`config.mk`:
```
export PLATFORM = ihp-sg13g2
export DESIGN_NAME = interfpga_send_fifo_flat
export DESIGN_NICKNAME = d
export VERILOG_FILES = /design/src/rtl/interfpga_pkg.sv /design/src/rtl/interfpga_send_fifo_if.sv /design/src/rtl/interfpga_fifo.sv /design/src/rtl/interfpga_send_fifo.sv /design/src/flat_wrapper.sv
export SDC_FILE = /design/constraint.sdc
export NUM_CORES = 1
export LEC_CHECK = 0
export ABC_AREA = 1
export BUFFER_PORTS_ARGS = -buffer_cell sg13g2_buf_2
export CORE_MARGIN = 20
export CORE_UTILIZATION = 30
export CTS_CLUSTER_DIAMETER = 60
export DETAILED_ROUTE_END_ITERATION = 8
export GPL_ROUTABILITY_DRIVEN = 1
export HOLD_SLACK_MARGIN = 0.08
export SLEW_MARGIN = 0
export SYNTH_ARGS = -nofsm -noshare
export SYNTH_HDL_FRONTEND = slang
export SYNTH_SLANG_ARGS = --single-unit
```
`constraint.sdc`:
```
create_clock -name clk -period 1 [get_ports clk]
set_clock_uncertainty 0.05 [all_clocks]
set_input_delay 0.15 -clock clk [delete_from_list [all_inputs] [get_ports clk]]
set_output_delay 0.15 -clock clk [all_outputs]
set_load 0.01 [all_outputs]
```
`src/rtl/interfpga_pkg.sv`:
```
// Shared framing helpers and FSM encoding for the inter-FPGA lane link.
// The matching receiver imports this package so both ends agree on framing.
package interfpga_pkg;

   typedef enum logic [1:0] {
      ST_IDLE = 2'd0,
      ST_SEND = 2'd1,
      ST_GAP  = 2'd2
   } state_t;

   // Ceiling log2; clog2(1) = 0.
   function automatic int unsigned clog2(input int unsigned n);
      int unsigned r;
      r = 0;
      while ((64'd1 << r) < 64'(n)) r = r + 1;
      return r;
   endfunction

   // Counter width able to hold 0..n-1; never narrower than one bit.
   function automatic int unsigned cnt_w(input int unsigned n);
      return (n <= 1) ? 1 : clog2(n);
   endfunction

   // Lane beats per word.
   function automatic int unsigned beats(input int unsigned data_w, input int unsigned lane_w);
      return data_w / lane_w;
   endfunction

   // Cycles a frame keeps ctrl high.
   function automatic int unsigned frame(input int unsigned data_w, input int unsigned lane_w,
                                         input int unsigned hold);
      return beats(data_w, lane_w) * hold;
   endfunction

endpackage

```
`src/rtl/interfpga_send_fifo_if.sv`:
```
// Producer-side handshake plus lane/status outputs of the inter-FPGA sender.
interface interfpga_send_fifo_if #(
   parameter int unsigned DATA_W = 8,
   parameter int unsigned LANE_W = 4,
   parameter int unsigned DEPTH  = 4
);
   import interfpga_pkg::*;

   localparam int unsigned LVL_W = clog2(DEPTH) + 1;

   logic [DATA_W-1:0] in_data;
   logic              in_valid;
   logic              in_ready;
   logic              flush;
   logic [LANE_W-1:0] data_o;
   logic              ctrl_o;
   logic              busy;
   logic [LVL_W-1:0]  level;

   // Upstream producer / observer side.
   modport master (
      output in_data,
      output in_valid,
      output flush,
      input  in_ready,
      input  data_o,
      input  ctrl_o,
      input  busy,
      input  level
   );

   // Sender side.
   modport slave (
      input  in_data,
      input  in_valid,
      input  flush,
      output in_ready,
      output data_o,
      output ctrl_o,
      output busy,
      output level
   );

endinterface

```
`src/rtl/interfpga_fifo.sv`:
```
// Synchronous show-ahead FIFO; pointers carry one extra wrap bit so that
// full and empty are distinguishable without a separate counter.
module interfpga_fifo
   import interfpga_pkg::*;
#(
   parameter int unsigned WIDTH = 8,
   parameter int unsigned DEPTH = 4
) (
   input  logic                  clk,
   input  logic                  reset_n,
   input  logic                  push,
   input  logic                  pop,
   input  logic                  flush,
   input  logic [WIDTH-1:0]      din,
   output logic [WIDTH-1:0]      dout,
   output logic                  full,
   output logic                  empty,
   output logic [clog2(DEPTH):0] level
);

   localparam int unsigned AW = clog2(DEPTH);
   localparam int unsigned PW = AW + 1;

   logic [WIDTH-1:0] mem [DEPTH];
   logic [PW-1:0]    wr_q;
   logic [PW-1:0]    rd_q;
   logic             do_push;
   logic             do_pop;

   // A full FIFO never accepts, and a push coinciding with flush is dropped.
   assign do_push = push & ~full & ~flush;
   assign do_pop  = pop & ~empty;

   // Pointer update; flush wins over any push/pop in the same cycle.
   always_ff @(posedge clk or negedge reset_n) begin
      if (!reset_n) begin
         wr_q <= '0;
         rd_q <= '0;
      end else if (flush) begin
         wr_q <= '0;
         rd_q <= '0;
      end else begin
         if (do_push) wr_q <= wr_q + PW'(1);
         if (do_pop)  rd_q <= rd_q + PW'(1);
      end
   end

   // Storage write; contents need no reset since the pointers gate visibility.
   always_ff @(posedge clk) begin
      if (do_push) mem[wr_q[AW-1:0]] <= din;
   end

   assign empty = (wr_q == rd_q);
   assign full  = (wr_q[AW] != rd_q[AW]) && (wr_q[AW-1:0] == rd_q[AW-1:0]);
   assign level = wr_q - rd_q;
   assign dout  = mem[rd_q[AW-1:0]];

endmodule

```
`src/rtl/interfpga_send_fifo.sv`:
```
// Buffered inter-FPGA word sender: FIFO in front of a framing serialiser that
// shifts each word out LSB lane first, each beat held HOLD cycles, with ctrl_o
// framing the word and at least GAP low cycles between frames.
module interfpga_send_fifo
   import interfpga_pkg::*;
#(
   parameter int unsigned DATA_W = 8,
   parameter int unsigned LANE_W = 4,
   parameter int unsigned HOLD   = 2,
   parameter int unsigned DEPTH  = 4,
   parameter int unsigned GAP    = 1
) (
   input  logic                 clk,
   input  logic                 reset_n,
   interfpga_send_fifo_if.slave bus
);

   localparam int unsigned BEATS  = beats(DATA_W, LANE_W);
   localparam int unsigned HOLD_W = cnt_w(HOLD);
   localparam int unsigned BEAT_W = cnt_w(BEATS);
   localparam int unsigned GAP_W  = cnt_w(GAP + 1);
   localparam int unsigned LVL_W  = clog2(DEPTH) + 1;

   logic              fifo_push;
   logic              fifo_pop;
   logic              fifo_full;
   logic              fifo_empty;
   logic [DATA_W-1:0] fifo_dout;
   logic [LVL_W-1:0]  fifo_level;

   state_t            state_q, state_d;
   logic [HOLD_W-1:0] hold_q, hold_d;
   logic [BEAT_W-1:0] beat_q, beat_d;
   logic [GAP_W-1:0]  gap_q, gap_d;
   logic [DATA_W-1:0] shreg_q, shreg_d;
   logic [LANE_W-1:0] data_q, data_d;
   logic              ctrl_q, ctrl_d;
   logic              start;

   // in_ready is a decode of registered pointers only.
   assign fifo_push = bus.in_valid & ~fifo_full;

   interfpga_fifo #(
      .WIDTH (DATA_W),
      .DEPTH (DEPTH)
   ) u_fifo (
      .clk     (clk),
      .reset_n (reset_n),
      .push    (fifo_push),
      .pop     (fifo_pop),
      .flush   (bus.flush),
      .din     (bus.in_data),
      .dout    (fifo_dout),
      .full    (fifo_full),
      .empty   (fifo_empty),
      .level   (fifo_level)
   );

   // Next-state and next-output decode for the framing FSM.
   always_comb begin
      state_d  = state_q;
      hold_d   = hold_q;
      beat_d   = beat_q;
      gap_d    = gap_q;
      shreg_d  = shreg_q;
      data_d   = data_q;
      ctrl_d   = ctrl_q;
      fifo_pop = 1'b0;
      start    = 1'b0;

      case (state_q)
         ST_IDLE: begin
            ctrl_d = 1'b0;
            data_d = '0;
            start  = ~fifo_empty;
         end
         ST_SEND: begin
            if (hold_q == HOLD_W'(HOLD - 1)) begin
               hold_d = '0;
               if (beat_q == BEAT_W'(BEATS - 1)) begin
                  beat_d  = '0;
                  ctrl_d  = 1'b0;
                  data_d  = '0;
                  gap_d   = GAP_W'(1);
                  state_d = ST_GAP;
               end else begin
                  beat_d  = beat_q + BEAT_W'(1);
                  shreg_d = shreg_q >> LANE_W;
                  data_d  = shreg_d[LANE_W-1:0];
               end
            end else begin
               hold_d = hold_q + HOLD_W'(1);
            end
         end
         ST_GAP: begin
            // Last gap cycle doubles as the idle check, keeping back-to-back spacing exact.
            if (gap_q == GAP_W'(GAP)) begin
               gap_d   = '0;
               state_d = ST_IDLE;
               start   = ~fifo_empty;
            end else begin
               gap_d = gap_q + GAP_W'(1);
            end
         end
         default: begin
            state_d = ST_IDLE;
            ctrl_d  = 1'b0;
            data_d  = '0;
         end
      endcase

      // Frame launch: pop the head word and put beat 0 on the lane.
      if (start) begin
         fifo_pop = 1'b1;
         shreg_d  = fifo_dout;
         data_d   = fifo_dout[LANE_W-1:0];
         ctrl_d   = 1'b1;
         hold_d   = '0;
         beat_d   = '0;
         state_d  = ST_SEND;
      end
   end

   // State, counters, shift register and registered lane outputs.
   always_ff @(posedge clk or negedge reset_n) begin
      if (!reset_n) begin
         state_q <= ST_IDLE;
         hold_q  <= '0;
         beat_q  <= '0;
         gap_q   <= '0;
         shreg_q <= '0;
         data_q  <= '0;
         ctrl_q  <= 1'b0;
      end else begin
         state_q <= state_d;
         hold_q  <= hold_d;
         beat_q  <= beat_d;
         gap_q   <= gap_d;
         shreg_q <= shreg_d;
         data_q  <= data_d;
         ctrl_q  <= ctrl_d;
      end
   end

   assign bus.in_ready = ~fifo_full;
   assign bus.data_o   = data_q;
   assign bus.ctrl_o   = ctrl_q;
   assign bus.level    = fifo_level;
   assign bus.busy     = ctrl_q | (fifo_level != '0);

endmodule

```
`src/flat_wrapper.sv`:
```
// flat-port wrapper written by rule: the top's interface ports become plain ports
module interfpga_send_fifo_flat import interfpga_pkg::*;
#(
   parameter int unsigned DATA_W = 8,
   parameter int unsigned LANE_W = 4,
   parameter int unsigned HOLD   = 2,
   parameter int unsigned DEPTH  = 4,
   parameter int unsigned GAP    = 1
)
  (clk, reset_n, bus_in_data, bus_in_valid, bus_flush, bus_in_ready, bus_data_o, bus_ctrl_o, bus_busy, bus_level);
  interfpga_send_fifo_if #(.DATA_W(DATA_W), .LANE_W(LANE_W), .DEPTH(DEPTH)) bus_i ();
  input  logic clk;
  input  logic reset_n;
  input wire logic [$bits(bus_i.in_data)-1:0] bus_in_data;
  input wire logic [$bits(bus_i.in_valid)-1:0] bus_in_valid;
  input wire logic [$bits(bus_i.flush)-1:0] bus_flush;
  output wire logic [$bits(bus_i.in_ready)-1:0] bus_in_ready;
  output wire logic [$bits(bus_i.data_o)-1:0] bus_data_o;
  output wire logic [$bits(bus_i.ctrl_o)-1:0] bus_ctrl_o;
  output wire logic [$bits(bus_i.busy)-1:0] bus_busy;
  output wire logic [$bits(bus_i.level)-1:0] bus_level;
  assign bus_i.in_data = bus_in_data;
  assign bus_i.in_valid = bus_in_valid;
  assign bus_i.flush = bus_flush;
  assign bus_in_ready = bus_i.in_ready;
  assign bus_data_o = bus_i.data_o;
  assign bus_ctrl_o = bus_i.ctrl_o;
  assign bus_busy = bus_i.busy;
  assign bus_level = bus_i.level;
  interfpga_send_fifo #(.DATA_W(DATA_W), .LANE_W(LANE_W), .HOLD(HOLD), .DEPTH(DEPTH), .GAP(GAP)) u_core (.clk(clk), .reset_n(reset_n), .bus(bus_i));
endmodule
```
==> results of run 1 <==
-- final cells by class --
type                            count  area, um2  area share
Clock buffer                       12        152      0.0230
Clock inverter                      4       21.8     0.00329
Inverter                           29        178      0.0269
Multi-Input combinational cell    244       2230       0.337
Sequential cell                    52       2550       0.386
Tie cell                           32        232      0.0351
Timing Repair Buffer               92       1250       0.189
-- critical path: stages, from the launching register on --
cell	delay (ns)
sg13g2_dfrbpq_2	0.20
sg13g2_xnor2_1	0.10
sg13g2_buf_2	0.11
sg13g2_nand3_1	0.08
sg13g2_buf_2	0.10
sg13g2_or2_1	0.10
sg13g2_buf_2	0.08
-- where the power goes --
part           switching [mW]  total [mW]  internal (mW)
clock network           0.466       0.844          0.378
registers               0.236        3.87           3.63
logic                    1.08        2.03          0.955
total                    1.78        6.74           4.96
-- cell usage in the layout, fill, tap and decap left out, types with 2 or more instances in the layout --
master,count
sg13g2_dlygate4sd3_1,10
sg13g2_a21oi_1,11
sg13g2_o21ai_1,19
sg13g2_buf_4,12
sg13g2_xnor2_1,6
sg13g2_nand2_2,46
sg13g2_nor2b_1,2
sg13g2_buf_16,5
sg13g2_nand2b_1,5
sg13g2_dfrbpq_2,4
sg13g2_dfrbpq_1,48
sg13g2_buf_8,13
sg13g2_nor2_2,4
sg13g2_nand3_1,47
sg13g2_inv_1,30
sg13g2_a21oi_2,4
sg13g2_buf_2,36
sg13g2_nand2_1,73
sg13g2_tiehi,32
sg13g2_nand4_1,3
sg13g2_nor2_1,18
sg13g2_buf_1,28
-- cell usage after synthesis --
cell type / count
sg13g2_a21o_1: 1
sg13g2_a21oi_1: 15
sg13g2_buf_1: 9
sg13g2_buf_4: 1
sg13g2_buf_8: 4
sg13g2_dfrbpq_1: 52
sg13g2_inv_1: 28
sg13g2_inv_2: 1
sg13g2_mux2_1: 1
sg13g2_nand2_1: 117
sg13g2_nand2_2: 2
sg13g2_nand2b_1: 5
sg13g2_nand3_1: 47
sg13g2_nand4_1: 3
sg13g2_nor2_1: 21
sg13g2_nor2_2: 1
sg13g2_nor2b_1: 3
sg13g2_nor3_1: 1
sg13g2_o21ai_1: 19
sg13g2_or2_1: 1
sg13g2_tiehi: 1
sg13g2_xnor2_1: 6
sg13g2_xor2_1: 1
-- cell families (layout without fill, tap and decap cells) --
group           Yosys count  in the layout
buf+inv                  43            137
xor+xnor                  7              7
compound gates           35             35
mux                       1              1
flops                    52             52
other cells               1             32
simple gates            201            201
-- state kept, by name, summed over array words and instances (netlist names) --
signal              flops
u_core.state_q          2
u_core.beat_q           1
u_core.bus.data_o       4
u_core.u_fifo.rd_q      3
u_core.shreg_q          4
u_core.bus.ctrl_o       1
u_core.u_fifo.mem      32
u_core.u_fifo.wr_q      3
u_core.hold_q           1
u_core.gap_q            1
-- metal layers --
| metal | global-route usage | part of all wire | vias to the layer above |
|---|---|---|---|
| Metal4 | 0 | 0.010 | 0 |
| Metal2 | 0.118 | 0.57 | 1046 |
| Metal3 | 0.0721 | 0.42 | 23 |
| Metal5 | 0 | 0 | - |
| Metal1 | - | - | 1339 |
-- worst paths after layout --
check / to / slack [ns]
worst max register to register: u_core.u_fifo.mem[3][3] / -0.16
worst min register to register: u_core.u_fifo.mem[2][0] / 0.25
worst min-delay path: u_core.u_fifo.wr_q[2] / 0.11
min in group asynchronous: u_core.bus.data_o[2] / 0.47
worst max-delay path: bus_busy / -0.21
max in group asynchronous: u_core.shreg_q[6] / 0.14
-- stage by stage --
| step | instance area (um2) | setup slack (ns) | TNS (ns) | hold slack (ns) |
|---|---|---|---|---|
| after global placement | 5660 | -0.101 | -2.65 | 0.225 |
| after global routing | 6620 | -0.333 | -12.97 | 0.0989 |
| after floorplan | 5170 | -0.137 | -4.63 | 0.158 |
| after CTS | 6250 | -0.275 | -5.37 | 0.0906 |
| final | 6620 | -0.212 | -6.48 | 0.109 |
| after detailed placement | 5660 | -0.109 | -3.02 | 0.229 |
-- repair_timing --
item,4_1_cts,5_1_grt
cloned,0,0
resized for setup,49,43
endpoints found under the hold margin,33,2
endpoints found under the setup margin,54,55
setup buffers,11,12
hold buffers,9,1
pin swaps,7,13
==> qor.json, run 1 <==
{
  "synthCells": 340,
  "layout_min_cycle_time_ns": 1.21,
  "setup_ws_ns": -0.212,
  "drc": 0,
  "netlist_top_cells_area": "sg13g2_dfrbpq_1, sg13g2_nand2_1, sg13g2_nand3_1, sg13g2_o21ai_1, sg13g2_inv_1",
  "hold_path.class": "primary input to register",
  "synth_cell_types": 23,
  "failed_checks": "negative setup slack",
  "finalMaxSlewViolations": 0,
  "detailroute.via_count": 2408,
  "place_hpwl_um": 7000,
  "buffer_ports.inserted": 21,
  "cts.reportedPaths.clkPinSlew_ns": 0.05,
  "rr_worst_depth": 9,
  "path_max_fanout": 3,
  "floorplan.initialDensity": 0.308,
  "p_leak_nw": 621,
  "areaGrowthSynthToFinish_pct": 34.6,
  "yosys_warnings": 1,
  "cap_violations": 0,
  "largest_family_of_logic_cells_by_synthesized_area": "simple AND/OR/NAND/NOR gates",
  "cts.path.max_buffers": 2,
  "synth_simple_gate_area_frac": 0.322,
  "clock_tree_from_tritoncts": "done",
  "globalplace.congestion": 0.480,
  "nets": 472,
  "die_area_um2": 28200,
  "cts_inserted_buffers": 9,
  "pin_count_of_the_biggest_net_entering_global_routing": 9,
  "post-place-cells": 424,
  "antenna_cells_inserted": 0,
  "via_count_of_the_first_global_routing_pass": 2538,
  "setup.worst_path.start": "u_core.u_fifo.rd_q[1]",
  "final-setup-viol-count": 54,
  "power_per_cell_area_nw_per_um2": 1020,
  "hold_path_depth": 4,
  "deepest_level_of_the_cts_h_tree": 3,
  "tritoncts_num_sinks": 52,
  "grt_overflow_total": 0,
  "totalWireLength_um": 9530,
  "timing.rr.start": "u_core.u_fifo.rd_q[0]",
  "multiplexer_fraction_of_the_synthesized_cell_area": 0.00369,
  "cts_root_buffer": "sg13g2_buf_4",
  "floorplan.core_area_um2": 15900,
  "crit_path_end_kind": "primary output",
  "route.antenna.remaining_nets": 0,
  "antenna_found_initial": 0,
  "syn-mean-instance-area_um2": 14.5,
  "synth_top_cell_area_share": 0.518,
  "tap-cell-count": 0,
  "floorplan.io_pins": 22,
  "clk-insertion-delay-late_ns": 0.24,
  "crit_arrival_ns": 1.01,
  "start_kind": "register",
  "utilization": 0.415,
  "metal3_routed_wirelength_um": 3960,
  "ir_drop_v": 0.0174,
  "drt-pass1-iter-count": 4,
  "placement_rows": 33,
  "grt_pass1_wl_um": 15100,
  "number_of_non_filler_instances_in_the_completed_layout": 465,
  "max_clk_rate_mhz": 825,
  "worst_hold_startpoint": "bus_flush",
  "final-hold-violation-count": 0,
  "wl_metal2_um": 5470,
  "fin_crit_sh": 1.21,
  "synth_area_leader_cell": "sg13g2_dfrbpq_1",
  "drt-initial-drc-count": 80,
  "post-layout-total-power_mw": 6.74,
  "grt_util_all_layers": 0.0462,
  "fillerInstances": 1002,
  "unrepaired_setup_endpoints_after_global_routing": "true",
  "detail_route.wl_per_cell_um": 20.5,
  "drv_fanout": 0,
  "yosys_register_bits": 52,
  "avgViaCountPerCell": 5.18,
  "tightest_pin_transition_ns": 0.218,
  "worst-endpoint-required_ns": 0.80,
  "relSlewSlack": 0.913,
  "path_class": "register to primary output",
  "post_route_cells_drive_above_1_share": 0.277,
  "die_width_um": 168,
  "wl_metal4_um": 99,
  "netlist_area_um2": 4910,
  "synth_xor_xnor_area_share": 0.0207,
  "status": "finished, violations left",
  "synth_compound_area_frac": 0.0654,
  "synth_sequential_area_ratio": 0.518,
  "die_height_um": 168
}
No activity file was read; power rests on OpenSTA's default activity.
==> run 2: changes to the inputs <==
--- a/config.mk
+++ b/config.mk
@@ -8,7 +8,7 @@
 export ABC_AREA = 1
 export BUFFER_PORTS_ARGS = -buffer_cell sg13g2_buf_2
 export CORE_MARGIN = 20
-export CORE_UTILIZATION = 30
+export CORE_UTILIZATION = 40
 export CTS_CLUSTER_DIAMETER = 60
 export DETAILED_ROUTE_END_ITERATION = 8
 export GPL_ROUTABILITY_DRIVEN = 1
==> qor.json, run 2 (synthesis results as in run 1) <==
{
  "status": {"value": "finished, violations left", "change": "unchanged"},
  "failed_checks": {"value": "negative setup slack", "change": "unchanged"},
  "layout_commonest_cell": {"value": "sg13g2_nand2_1", "change": "unchanged"},
  "deepest_level_of_the_cts_h_tree": {"value": 3, "change": "unchanged"},
  "post-route-cell-area": {"value": 6360, "unit": "um2", "change": "was 6620 um2"},
  "drc": {"value": 0, "change": "unchanged"},
  "relSlewSlack": {"value": 0.913, "change": "about the same"},
  "cts_inserted_buffers": {"value": 9, "change": "unchanged"},
  "grt_overflow_total": {"value": 0, "change": "unchanged"},
  "floorplan.initialDensity": {"value": 0.420, "change": "was 0.308"},
  "hold_path.class": {"value": "primary input to register", "change": "unchanged"},
  "flip_flop_count_of_the_largest_register_all_copies_and_words_added": {"value": 32, "change": "unchanged"},
  "die_width": {"value": 151, "unit": "um", "change": "was 168 um"},
  "placement_rows": {"value": 28, "change": "was 33"},
  "drt-pass1-iter-count": {"value": 4, "change": "unchanged"},
  "fin_crit_sh": {"value": 1.23, "change": "was 1.21"},
  "finalMaxSlewViolations": {"value": 0, "change": "unchanged"},
  "final-hold-violation-count": {"value": 0, "change": "unchanged"},
  "crit_arrival": {"value": 1.03, "unit": "ns", "change": "was 1.01 ns"},
  "max_clk_rate": {"value": 813, "unit": "MHz", "change": "was 825 MHz"},
  "via_count_of_the_first_global_routing_pass": {"value": 2512, "change": "was 2,538"},
  "antenna_found_initial": {"value": 0, "change": "unchanged"},
  "minimum_setup_slack_among_reg_to_reg_paths": {"value": -0.18, "unit": "ns", "change": "was -0.16 ns"},
  "drv_fanout": {"value": 0, "change": "unchanged"},
  "antenna_cells_inserted": {"value": 0, "change": "unchanged"},
  "detailroute.via_count": {"value": 2429, "change": "was 2,408"},
  "number_of_non_filler_instances_in_the_completed_layout": {"value": 461, "change": "was 465"},
  "grt_pass1_wl": {"value": 15400, "unit": "um", "change": "was 15,100 um"},
  "worst-endpoint-required": {"value": 0.80, "unit": "ns", "change": "about the same"},
  "die_height": {"value": 151, "unit": "um", "change": "was 168 um"},
  "path_class": {"value": "register to primary output", "change": "unchanged"},
  "crit_path_cell_trace": {"value": "xnor2_1, buf_2, nand3_1, buf_2, or2_1, buf_2", "change": "unchanged"},
  "power_per_cell_area": {"value": 1040, "unit": "nW/um2", "change": "was 1020 nW/um2"},
  "globalplace.congestion": {"value": 0.480, "change": "about the same"},
  "path_max_fanout": {"value": 3, "change": "unchanged"},
  "cts_root_buffer": {"value": "sg13g2_buf_4", "change": "unchanged"},
  "cp_num_buf_inv": {"value": 3, "change": "unchanged"},
  "final-setup-viol-count": {"value": 54, "change": "unchanged"},
  "placed_cell_area": {"value": 5650, "unit": "um2", "change": "was 5660 um2"},
  "cp_slowest_cell": {"value": "sg13g2_dfrbpq_2", "change": "unchanged"},
  "setup_ws": {"value": -0.230, "unit": "ns", "change": "was -0.212 ns"},
  "timing.critical_path.mode_cell": {"value": "sg13g2_buf_2", "change": "unchanged"},
  "drt-initial-drc-count": {"value": 132, "change": "was 80"},
  "ir_drop": {"value": 0.0219, "unit": "V", "change": "was 0.0174 V"},
  "post-place-cells": {"value": 426, "change": "was 424"},
  "route.antenna.remaining_nets": {"value": 0, "change": "unchanged"},
  "tritoncts_num_sinks": {"value": 52, "change": "unchanged"},
  "floorplan.io_pins": {"value": 22, "change": "unchanged"},
  "grt_util_all_layers": {"value": 0.0618, "change": "was 0.0462"},
  "clk-insertion-delay-late": {"value": 0.24, "unit": "ns", "change": "about the same"},
  "pin_count_of_the_biggest_net_entering_global_routing": {"value": 9, "change": "unchanged"},
  "start_kind": {"value": "register", "change": "unchanged"},
  "areaGrowthSynthToFinish": {"value": 29.4, "unit": "%", "change": "was 34.6%"},
  "clock_tree_from_tritoncts": {"value": "done", "change": "unchanged"},
  "cts.path.max_buffers": {"value": 2, "change": "unchanged"},
  "p_leak": {"value": 365, "unit": "nW", "change": "was 621 nW"},
  "post_route_cells_drive_above_1_share": {"value": 0.204, "change": "was 0.277"},
  "detail_route.wl_per_cell": {"value": 20.7, "unit": "um", "change": "was 20.5 um"},
  "buffer_ports.inserted": {"value": 21, "change": "unchanged"},
  "tightest_pin_transition": {"value": 0.219, "unit": "ns", "change": "was 0.218 ns"},
  "unrepaired_setup_endpoints_after_global_routing": {"value": "true", "change": "unchanged"},
  "critPathMaxStageDelay": {"value": 0.20, "unit": "ns", "change": "about the same"},
  "tap-cell-count": {"value": 0, "change": "unchanged"},
  "most-common-layout-cells": {"value": "sg13g2_nand2_1, sg13g2_dfrbpq_1, sg13g2_nand3_1, sg13g2_buf_2, sg13g2_tiehi", "change": "was sg13g2_nand2_1, sg13g2_dfrbpq_1, sg13g2_nand3_1, sg13g2_nand2_2, sg13g2_buf_2"},
  "crit_path_end_kind": {"value": "primary output", "change": "unchanged"},
  "utilization": {"value": 0.544, "change": "was 0.415"},
  "layout_min_cycle_time": {"value": 1.23, "unit": "ns", "change": "was 1.21 ns"},
  "avgViaCountPerCell": {"value": 5.27, "change": "was 5.18"},
  "cts.reportedPaths.clkPinSlew": {"value": 0.05, "unit": "ns", "change": "about the same"},
  "floorplan.core_area": {"value": 11700, "unit": "um2", "change": "was 15,900 um2"},
  "place_hpwl": {"value": 7180, "unit": "um", "change": "was 7000 um"},
  "critPathTopFamily": {"value": "buffers and inverters", "change": "unchanged"},
  "totalWireLength": {"value": 9560, "unit": "um", "change": "was 9530 um"},
  "cap_violations": {"value": 0, "change": "unchanged"},
  "nets": {"value": 471, "change": "was 472"},
  "die_area": {"value": 22700, "unit": "um2", "change": "was 28,200 um2"}
}
[run 2: through the flow]
| stage | hold slack [ns] | setup TNS (ns) | worst slack (ns) | power (mW) |
|---|---|---|---|---|
| 3_5_place_dp | 0.227 | -2.34 | -0.133 | 5.56 |
| 5_1_grt | 0.0835 | -12.66 | -0.359 | 6.99 |
| 4_1_cts | 0.0870 | -7.33 | -0.250 | 6.58 |
| 3_3_place_gp | 0.225 | -1.56 | -0.0896 | 5.51 |
| 6_report | 0.102 | -7.04 | -0.230 | 6.59 |
| 2_1_floorplan | 0.158 | -4.63 | -0.137 | 4.91 |
[run 2: final timing paths]
kind                                                end                     from  cells past startpoint
min in group asynchronous          u_core.bus.data_o[0]                  reset_n                      2
worst min register to register  u_core.u_fifo.mem[2][2]  u_core.u_fifo.mem[2][2]                      2
max in group asynchronous             u_core.shreg_q[6]                  reset_n                      3
worst min-delay path              u_core.u_fifo.wr_q[1]                bus_flush                      4
worst max-delay path                           bus_busy    u_core.u_fifo.rd_q[1]                      6
worst max register to register  u_core.u_fifo.mem[3][4]    u_core.u_fifo.rd_q[0]                     10
[run 2: worst register-to-register path, stage by stage (launching register included)]
cell             delay, ns
sg13g2_dfrbpq_2       0.20
sg13g2_xnor2_1        0.11
sg13g2_buf_1          0.08
sg13g2_nand3_1        0.05
sg13g2_buf_1          0.08
sg13g2_nand2_2        0.05
sg13g2_nor2_2         0.12
sg13g2_buf_8          0.14
sg13g2_buf_8          0.08
sg13g2_nand3_1        0.07
sg13g2_nand2_1        0.05
[run 2: where the power goes]
part | internal (mW) | switching (mW)
combinational | 0.885 | 1.06
sequential | 3.63 | 0.206
clock | 0.344 | 0.460
total | 4.86 | 1.73
[run 2: timing repair]
action,4_1_cts,5_1_grt
endpoints found under the setup margin,54,55
hold buffers,10,0
hold endpoints to repair,38,0
cloned,0,0
resized for setup,35,14
setup buffers,11,3
pin swaps,15,4
[run 2: final cells by class]
cell class              count  area, um2
inverters                  29        180
clock inverters             4       21.8
clock buffers               9        131
multi-input cells         244       2110
fillers                   688       5330
flip-flops and latches     52       2550
repair buffers             91       1130
tie cells                  32        232
[run 2: layer usage]
metal   vias up  track usage  routed length [um]
Metal1     1333            -                   -
Metal2     1061        0.158                5170
Metal3       35       0.0963                4150
Metal4        0            0                 235
Metal5        -            0                   0
==> run 3: changes to the inputs <==
--- a/config.mk
+++ b/config.mk
@@ -5,7 +5,6 @@
 export SDC_FILE = /design/constraint.sdc
 export NUM_CORES = 1
 export LEC_CHECK = 0
-export ABC_AREA = 1
 export BUFFER_PORTS_ARGS = -buffer_cell sg13g2_buf_2
 export CORE_MARGIN = 20
 export CORE_UTILIZATION = 40
@@ -13,6 +12,7 @@
 export DETAILED_ROUTE_END_ITERATION = 8
 export GPL_ROUTABILITY_DRIVEN = 1
 export HOLD_SLACK_MARGIN = 0.08
+export MAX_ROUTING_LAYER = Metal4
 export SLEW_MARGIN = 0
 export SYNTH_ARGS = -nofsm -noshare
 export SYNTH_HDL_FRONTEND = slang
==> qor.json, run 3 <==
{
  "detail_route.wl_per_cell": {"value": 23.7, "unit": "um", "change": "was 20.7 um"},
  "yosys_warnings": {"value": 1, "change": "unchanged"},
  "clock_tree_from_tritoncts": {"value": "done", "change": "unchanged"},
  "p_int": {"value": 5.18, "unit": "mW", "change": "was 4.86 mW"},
  "post_route_cells_drive_above_1_share": {"value": 0.231, "change": "was 0.204"},
  "floorplan.core_area": {"value": 10900, "unit": "um2", "change": "was 11,700 um2"},
  "clock_power_share": {"value": 0.125, "change": "was 0.122"},
  "unrepaired_setup_endpoints_after_global_routing": {"value": "true", "change": "unchanged"},
  "drv_fanout": {"value": 0, "change": "unchanged"},
  "post-route-cell-area": {"value": 5970, "unit": "um2", "change": "was 6360 um2"},
  "cts.reportedPaths.clkPinSlew": {"value": 0.05, "unit": "ns", "change": "about the same"},
  "route.antenna.remaining_nets": {"value": 0, "change": "unchanged"},
  "netlist_top_cells_area": {"value": "sg13g2_dfrbpq_1, sg13g2_mux2_1, sg13g2_mux4_1, sg13g2_a21oi_1, sg13g2_nor2b_1", "change": "was sg13g2_dfrbpq_1, sg13g2_nand2_1, sg13g2_nand3_1, sg13g2_o21ai_1, sg13g2_inv_1"},
  "placed_cell_area": {"value": 5320, "unit": "um2", "change": "was 5650 um2"},
  "switching_share": {"value": 0.226, "change": "was 0.262"},
  "pin_count_of_the_biggest_net_entering_global_routing": {"value": 9, "change": "unchanged"},
  "p_leak": {"value": 347, "unit": "nW", "change": "was 365 nW"},
  "synth_top_cell_area_share": {"value": 0.550, "change": "was 0.518"},
  "cts_inserted_buffers": {"value": 9, "change": "unchanged"},
  "endpoint_of_the_worst_register_to_register_path": {"value": "u_core.u_fifo.mem[1][4]", "change": "was u_core.u_fifo.mem[3][4]"},
  "max_clk_rate": {"value": 830, "unit": "MHz", "change": "was 813 MHz"},
  "grt_pass1_wl": {"value": 12700, "unit": "um", "change": "was 15,400 um"},
  "hold_path.class": {"value": "primary input to register", "change": "unchanged"},
  "totalWireLength": {"value": 7790, "unit": "um", "change": "was 9560 um"},
  "most-common-layout-cells": {"value": "sg13g2_dfrbpq_1, sg13g2_mux2_1, sg13g2_buf_1, sg13g2_tiehi, sg13g2_buf_2", "change": "was sg13g2_nand2_1, sg13g2_dfrbpq_1, sg13g2_nand3_1, sg13g2_buf_2, sg13g2_tiehi"},
  "grt_util_all_layers": {"value": 0.0719, "change": "was 0.0618"},
  "start_kind": {"value": "register", "change": "unchanged"},
  "hold_end": {"value": "u_core.u_fifo.wr_q[2]", "change": "was u_core.u_fifo.wr_q[1]"},
  "synth_cell_types": {"value": 30, "change": "was 23"},
  "yosys-top-cells-count": {"value": "sg13g2_dfrbpq_1, sg13g2_mux2_1, sg13g2_a21oi_1", "change": "was sg13g2_nand2_1, sg13g2_dfrbpq_1, sg13g2_nand3_1"},
  "worst_hold_startpoint": {"value": "bus_flush", "change": "unchanged"},
  "crit_arrival": {"value": 1.01, "unit": "ns", "change": "was 1.03 ns"},
  "netlist_area": {"value": 4630, "unit": "um2", "change": "was 4910 um2"},
  "post-layout-total-power": {"value": 6.69, "unit": "mW", "change": "was 6.59 mW"},
  "worst-endpoint-required": {"value": 0.80, "unit": "ns", "change": "about the same"},
  "synth_area_leader_cell": {"value": "sg13g2_dfrbpq_1", "change": "unchanged"},
  "finalMaxSlewViolations": {"value": 0, "change": "unchanged"},
  "ir_drop": {"value": 0.0158, "unit": "V", "change": "was 0.0219 V"},
  "layout_min_cycle_time": {"value": 1.21, "unit": "ns", "change": "was 1.23 ns"},
  "drc": {"value": 0, "change": "unchanged"},
  "die_area": {"value": 21800, "unit": "um2", "change": "was 22,700 um2"},
  "layout_commonest_cell": {"value": "sg13g2_dfrbpq_1", "change": "was sg13g2_nand2_1"},
  "yosys_register_bits": {"value": 52, "change": "unchanged"},
  "hold_path_depth": {"value": 3, "change": "was 4"},
  "via_count_of_the_first_global_routing_pass": {"value": 2057, "change": "was 2,512"},
  "path_max_fanout": {"value": 3, "change": "unchanged"},
  "tightest_pin_transition": {"value": 0.164, "unit": "ns", "change": "was 0.219 ns"},
  "place_hpwl": {"value": 5500, "unit": "um", "change": "was 7180 um"},
  "wl_metal4": {"value": 140, "unit": "um", "change": "was 235 um"},
  "avgViaCountPerCell": {"value": 5.58, "change": "was 5.27"},
  "clk-insertion-delay-late": {"value": 0.24, "unit": "ns", "change": "about the same"},
  "p_switching": {"value": 1.51, "unit": "mW", "change": "was 1.73 mW"},
  "final-hold-violation-count": {"value": 0, "change": "unchanged"},
  "p_seq_frac": {"value": 0.575, "change": "was 0.582"},
  "drt-pass1-iter-count": {"value": 4, "change": "unchanged"},
  "cap_violations": {"value": 0, "change": "unchanged"},
  "tap-cell-count": {"value": 0, "change": "unchanged"},
  "power_per_cell_area": {"value": 1120, "unit": "nW/um2", "change": "was 1040 nW/um2"},
  "synthCells": {"value": 207, "change": "was 340"},
  "globalplace.congestion": {"value": 0.575, "change": "was 0.480"},
  "predominant_post_synthesis_flop_cell": {"value": "sg13g2_dfrbpq_1", "change": "unchanged"},
  "wl_metal2": {"value": 4260, "unit": "um", "change": "was 5170 um"},
  "post-synth-top-count-cell": {"value": "sg13g2_dfrbpq_1", "change": "was sg13g2_nand2_1"},
  "areaGrowthSynthToFinish": {"value": 29.0, "unit": "%", "change": "was 29.4%"},
  "buffer_ports.inserted": {"value": 21, "change": "unchanged"},
  "minimum_setup_slack_among_reg_to_reg_paths": {"value": -0.20, "unit": "ns", "change": "was -0.18 ns"},
  "flip_flop_count_of_the_largest_register_all_copies_and_words_added": {"value": 32, "change": "unchanged"},
  "status": {"value": "finished, violations left", "change": "unchanged"},
  "floorplan.initialDensity": {"value": 0.424, "change": "was 0.420"},
  "die_height": {"value": 148, "unit": "um", "change": "was 151 um"},
  "fin_crit_sh": {"value": 1.21, "change": "was 1.23"},
  "drt-initial-drc-count": {"value": 101, "change": "was 132"},
  "timing.rr.start": {"value": "u_core.u_fifo.wr_q[1]", "change": "was u_core.u_fifo.rd_q[0]"},
  "final-setup-viol-count": {"value": 54, "change": "unchanged"},
  "cts.path.max_buffers": {"value": 2, "change": "unchanged"},
  "rr_worst_depth": {"value": 8, "change": "was 10"},
  "syn-mean-instance-area": {"value": 22.4, "unit": "um2", "change": "was 14.5 um2"},
  "utilization": {"value": 0.546, "change": "was 0.544"},
  "failed_checks": {"value": "negative setup slack", "change": "unchanged"},
  "antenna_found_initial": {"value": 0, "change": "unchanged"},
  "placement_rows": {"value": 27, "change": "was 28"},
  "grt_overflow_total": {"value": 0, "change": "unchanged"},
  "tritoncts_num_sinks": {"value": 52, "change": "unchanged"},
  "comb_power_share": {"value": 0.300, "change": "was 0.295"},
  "synth_sequential_area_ratio": {"value": 0.550, "change": "was 0.518"},
  "deepest_level_of_the_cts_h_tree": {"value": 3, "change": "unchanged"},
  "relSlewSlack": {"value": 0.935, "change": "was 0.913"},
  "crit_path_end_kind": {"value": "primary output", "change": "unchanged"},
  "metal3_routed_wirelength": {"value": 3390, "unit": "um", "change": "was 4150 um"},
  "setup_ws": {"value": -0.205, "unit": "ns", "change": "was -0.230 ns"},
  "path_class": {"value": "register to primary output", "change": "unchanged"},
  "die_width": {"value": 148, "unit": "um", "change": "was 151 um"},
  "detailroute.via_count": {"value": 1837, "change": "was 2,429"},
  "cts_root_buffer": {"value": "sg13g2_buf_4", "change": "unchanged"},
  "antenna_cells_inserted": {"value": 0, "change": "unchanged"},
  "nets": {"value": 336, "change": "was 471"},
  "floorplan.io_pins": {"value": 22, "change": "unchanged"}
}
==> run 3: layer usage <==
layer   part of all wire  vias up  GRT usage
Metal5                 0        -          -
Metal4             0.018        0   0.000426
Metal3              0.44       33     0.0807
Metal2              0.55      806      0.132
Metal1                 -      998          -
==> run 3: timing repair <==
action                     4_1_cts  5_1_grt
resized for setup               20       17
setup endpoints to repair       54       55
hold buffers                    10        0
pin swaps                       15       13
setup buffers                   12        5
hold endpoints to repair        35        0
==> run 3: kinds of logic (layout without fill, tap and decap cells) <==
kind of cell | count (synthesis) | count (layout) | share of synthesized area
buffers and inverters | 19 | 110 | 0.0384
xor gates and xnor gates | 7 | 7 | 0.0220
and+or+nand+nor | 59 | 59 | 0.129
muxes | 45 | 45 | 0.211
AOI/OAI and AO/OA | 24 | 24 | 0.0474
DFF | 52 | 52 | 0.550
other | 1 | 32 | 0.00157
==> run 3: layout make-up <==
class,instances,area (um2)
fill,598,4960
inverter,8,50.8
sequential,52,2560
tie,32,232
timing repair buffer,86,1010
clock buffer,12,152
clock inverter,4,21.8
multi-input combinational,135,1940
==> run 3: power groups by stage <==
stage | clock (mW) | combinational, mW | sequential (mW)
2_1_floorplan | 0 | 1.20 | 3.83
3_3_place_gp | 0 | 1.72 | 3.88
3_5_place_dp | 0 | 1.74 | 3.89
4_1_cts | 0.870 | 1.91 | 3.85
5_1_grt | 0.942 | 2.20 | 3.89
6_report | 0.836 | 2.01 | 3.85
==> run 3: worst max path at each step <==
| stage | from | to | cells after the start |
|---|---|---|---|
| finish | u_core.u_fifo.rd_q[1] | bus_busy | 5 |
| global route | u_core.u_fifo.wr_q[1] | bus_level[2] | 6 |
| CTS | u_core.u_fifo.rd_q[0] | bus_in_ready | 6 |
| detailed placement | u_core.u_fifo.rd_q[0] | u_core.u_fifo.mem[0][4] | 7 |
| global placement | u_core.u_fifo.rd_q[1] | u_core.shreg_q[5] | 5 |
| floorplan | u_core.u_fifo.wr_q[0] | u_core.u_fifo.mem[0][0] | 7 |
==> run 3: worst max-delay path, cell delays in order (launching register included) <==
cell	delay, ns
sg13g2_dfrbpq_1	0.22
sg13g2_buf_2	0.10
sg13g2_xnor2_1	0.11
sg13g2_and3_2	0.19
sg13g2_nand2b_1	0.06
sg13g2_buf_2	0.09
==> run 3: stage by stage <==
stage | cells | setup slack (ns) | TNS, ns | hold WS, ns
CTS | 326 | -0.214 | -8.65 | 0.160
detailed placement | 288 | -0.154 | -5.81 | 0.229
global placement | 288 | -0.103 | -4.00 | 0.227
finish | 329 | -0.205 | -9.36 | 0.166
global route | 329 | -0.285 | -13.61 | 0.166
floorplan | 238 | -0.214 | -6.71 | 0.197
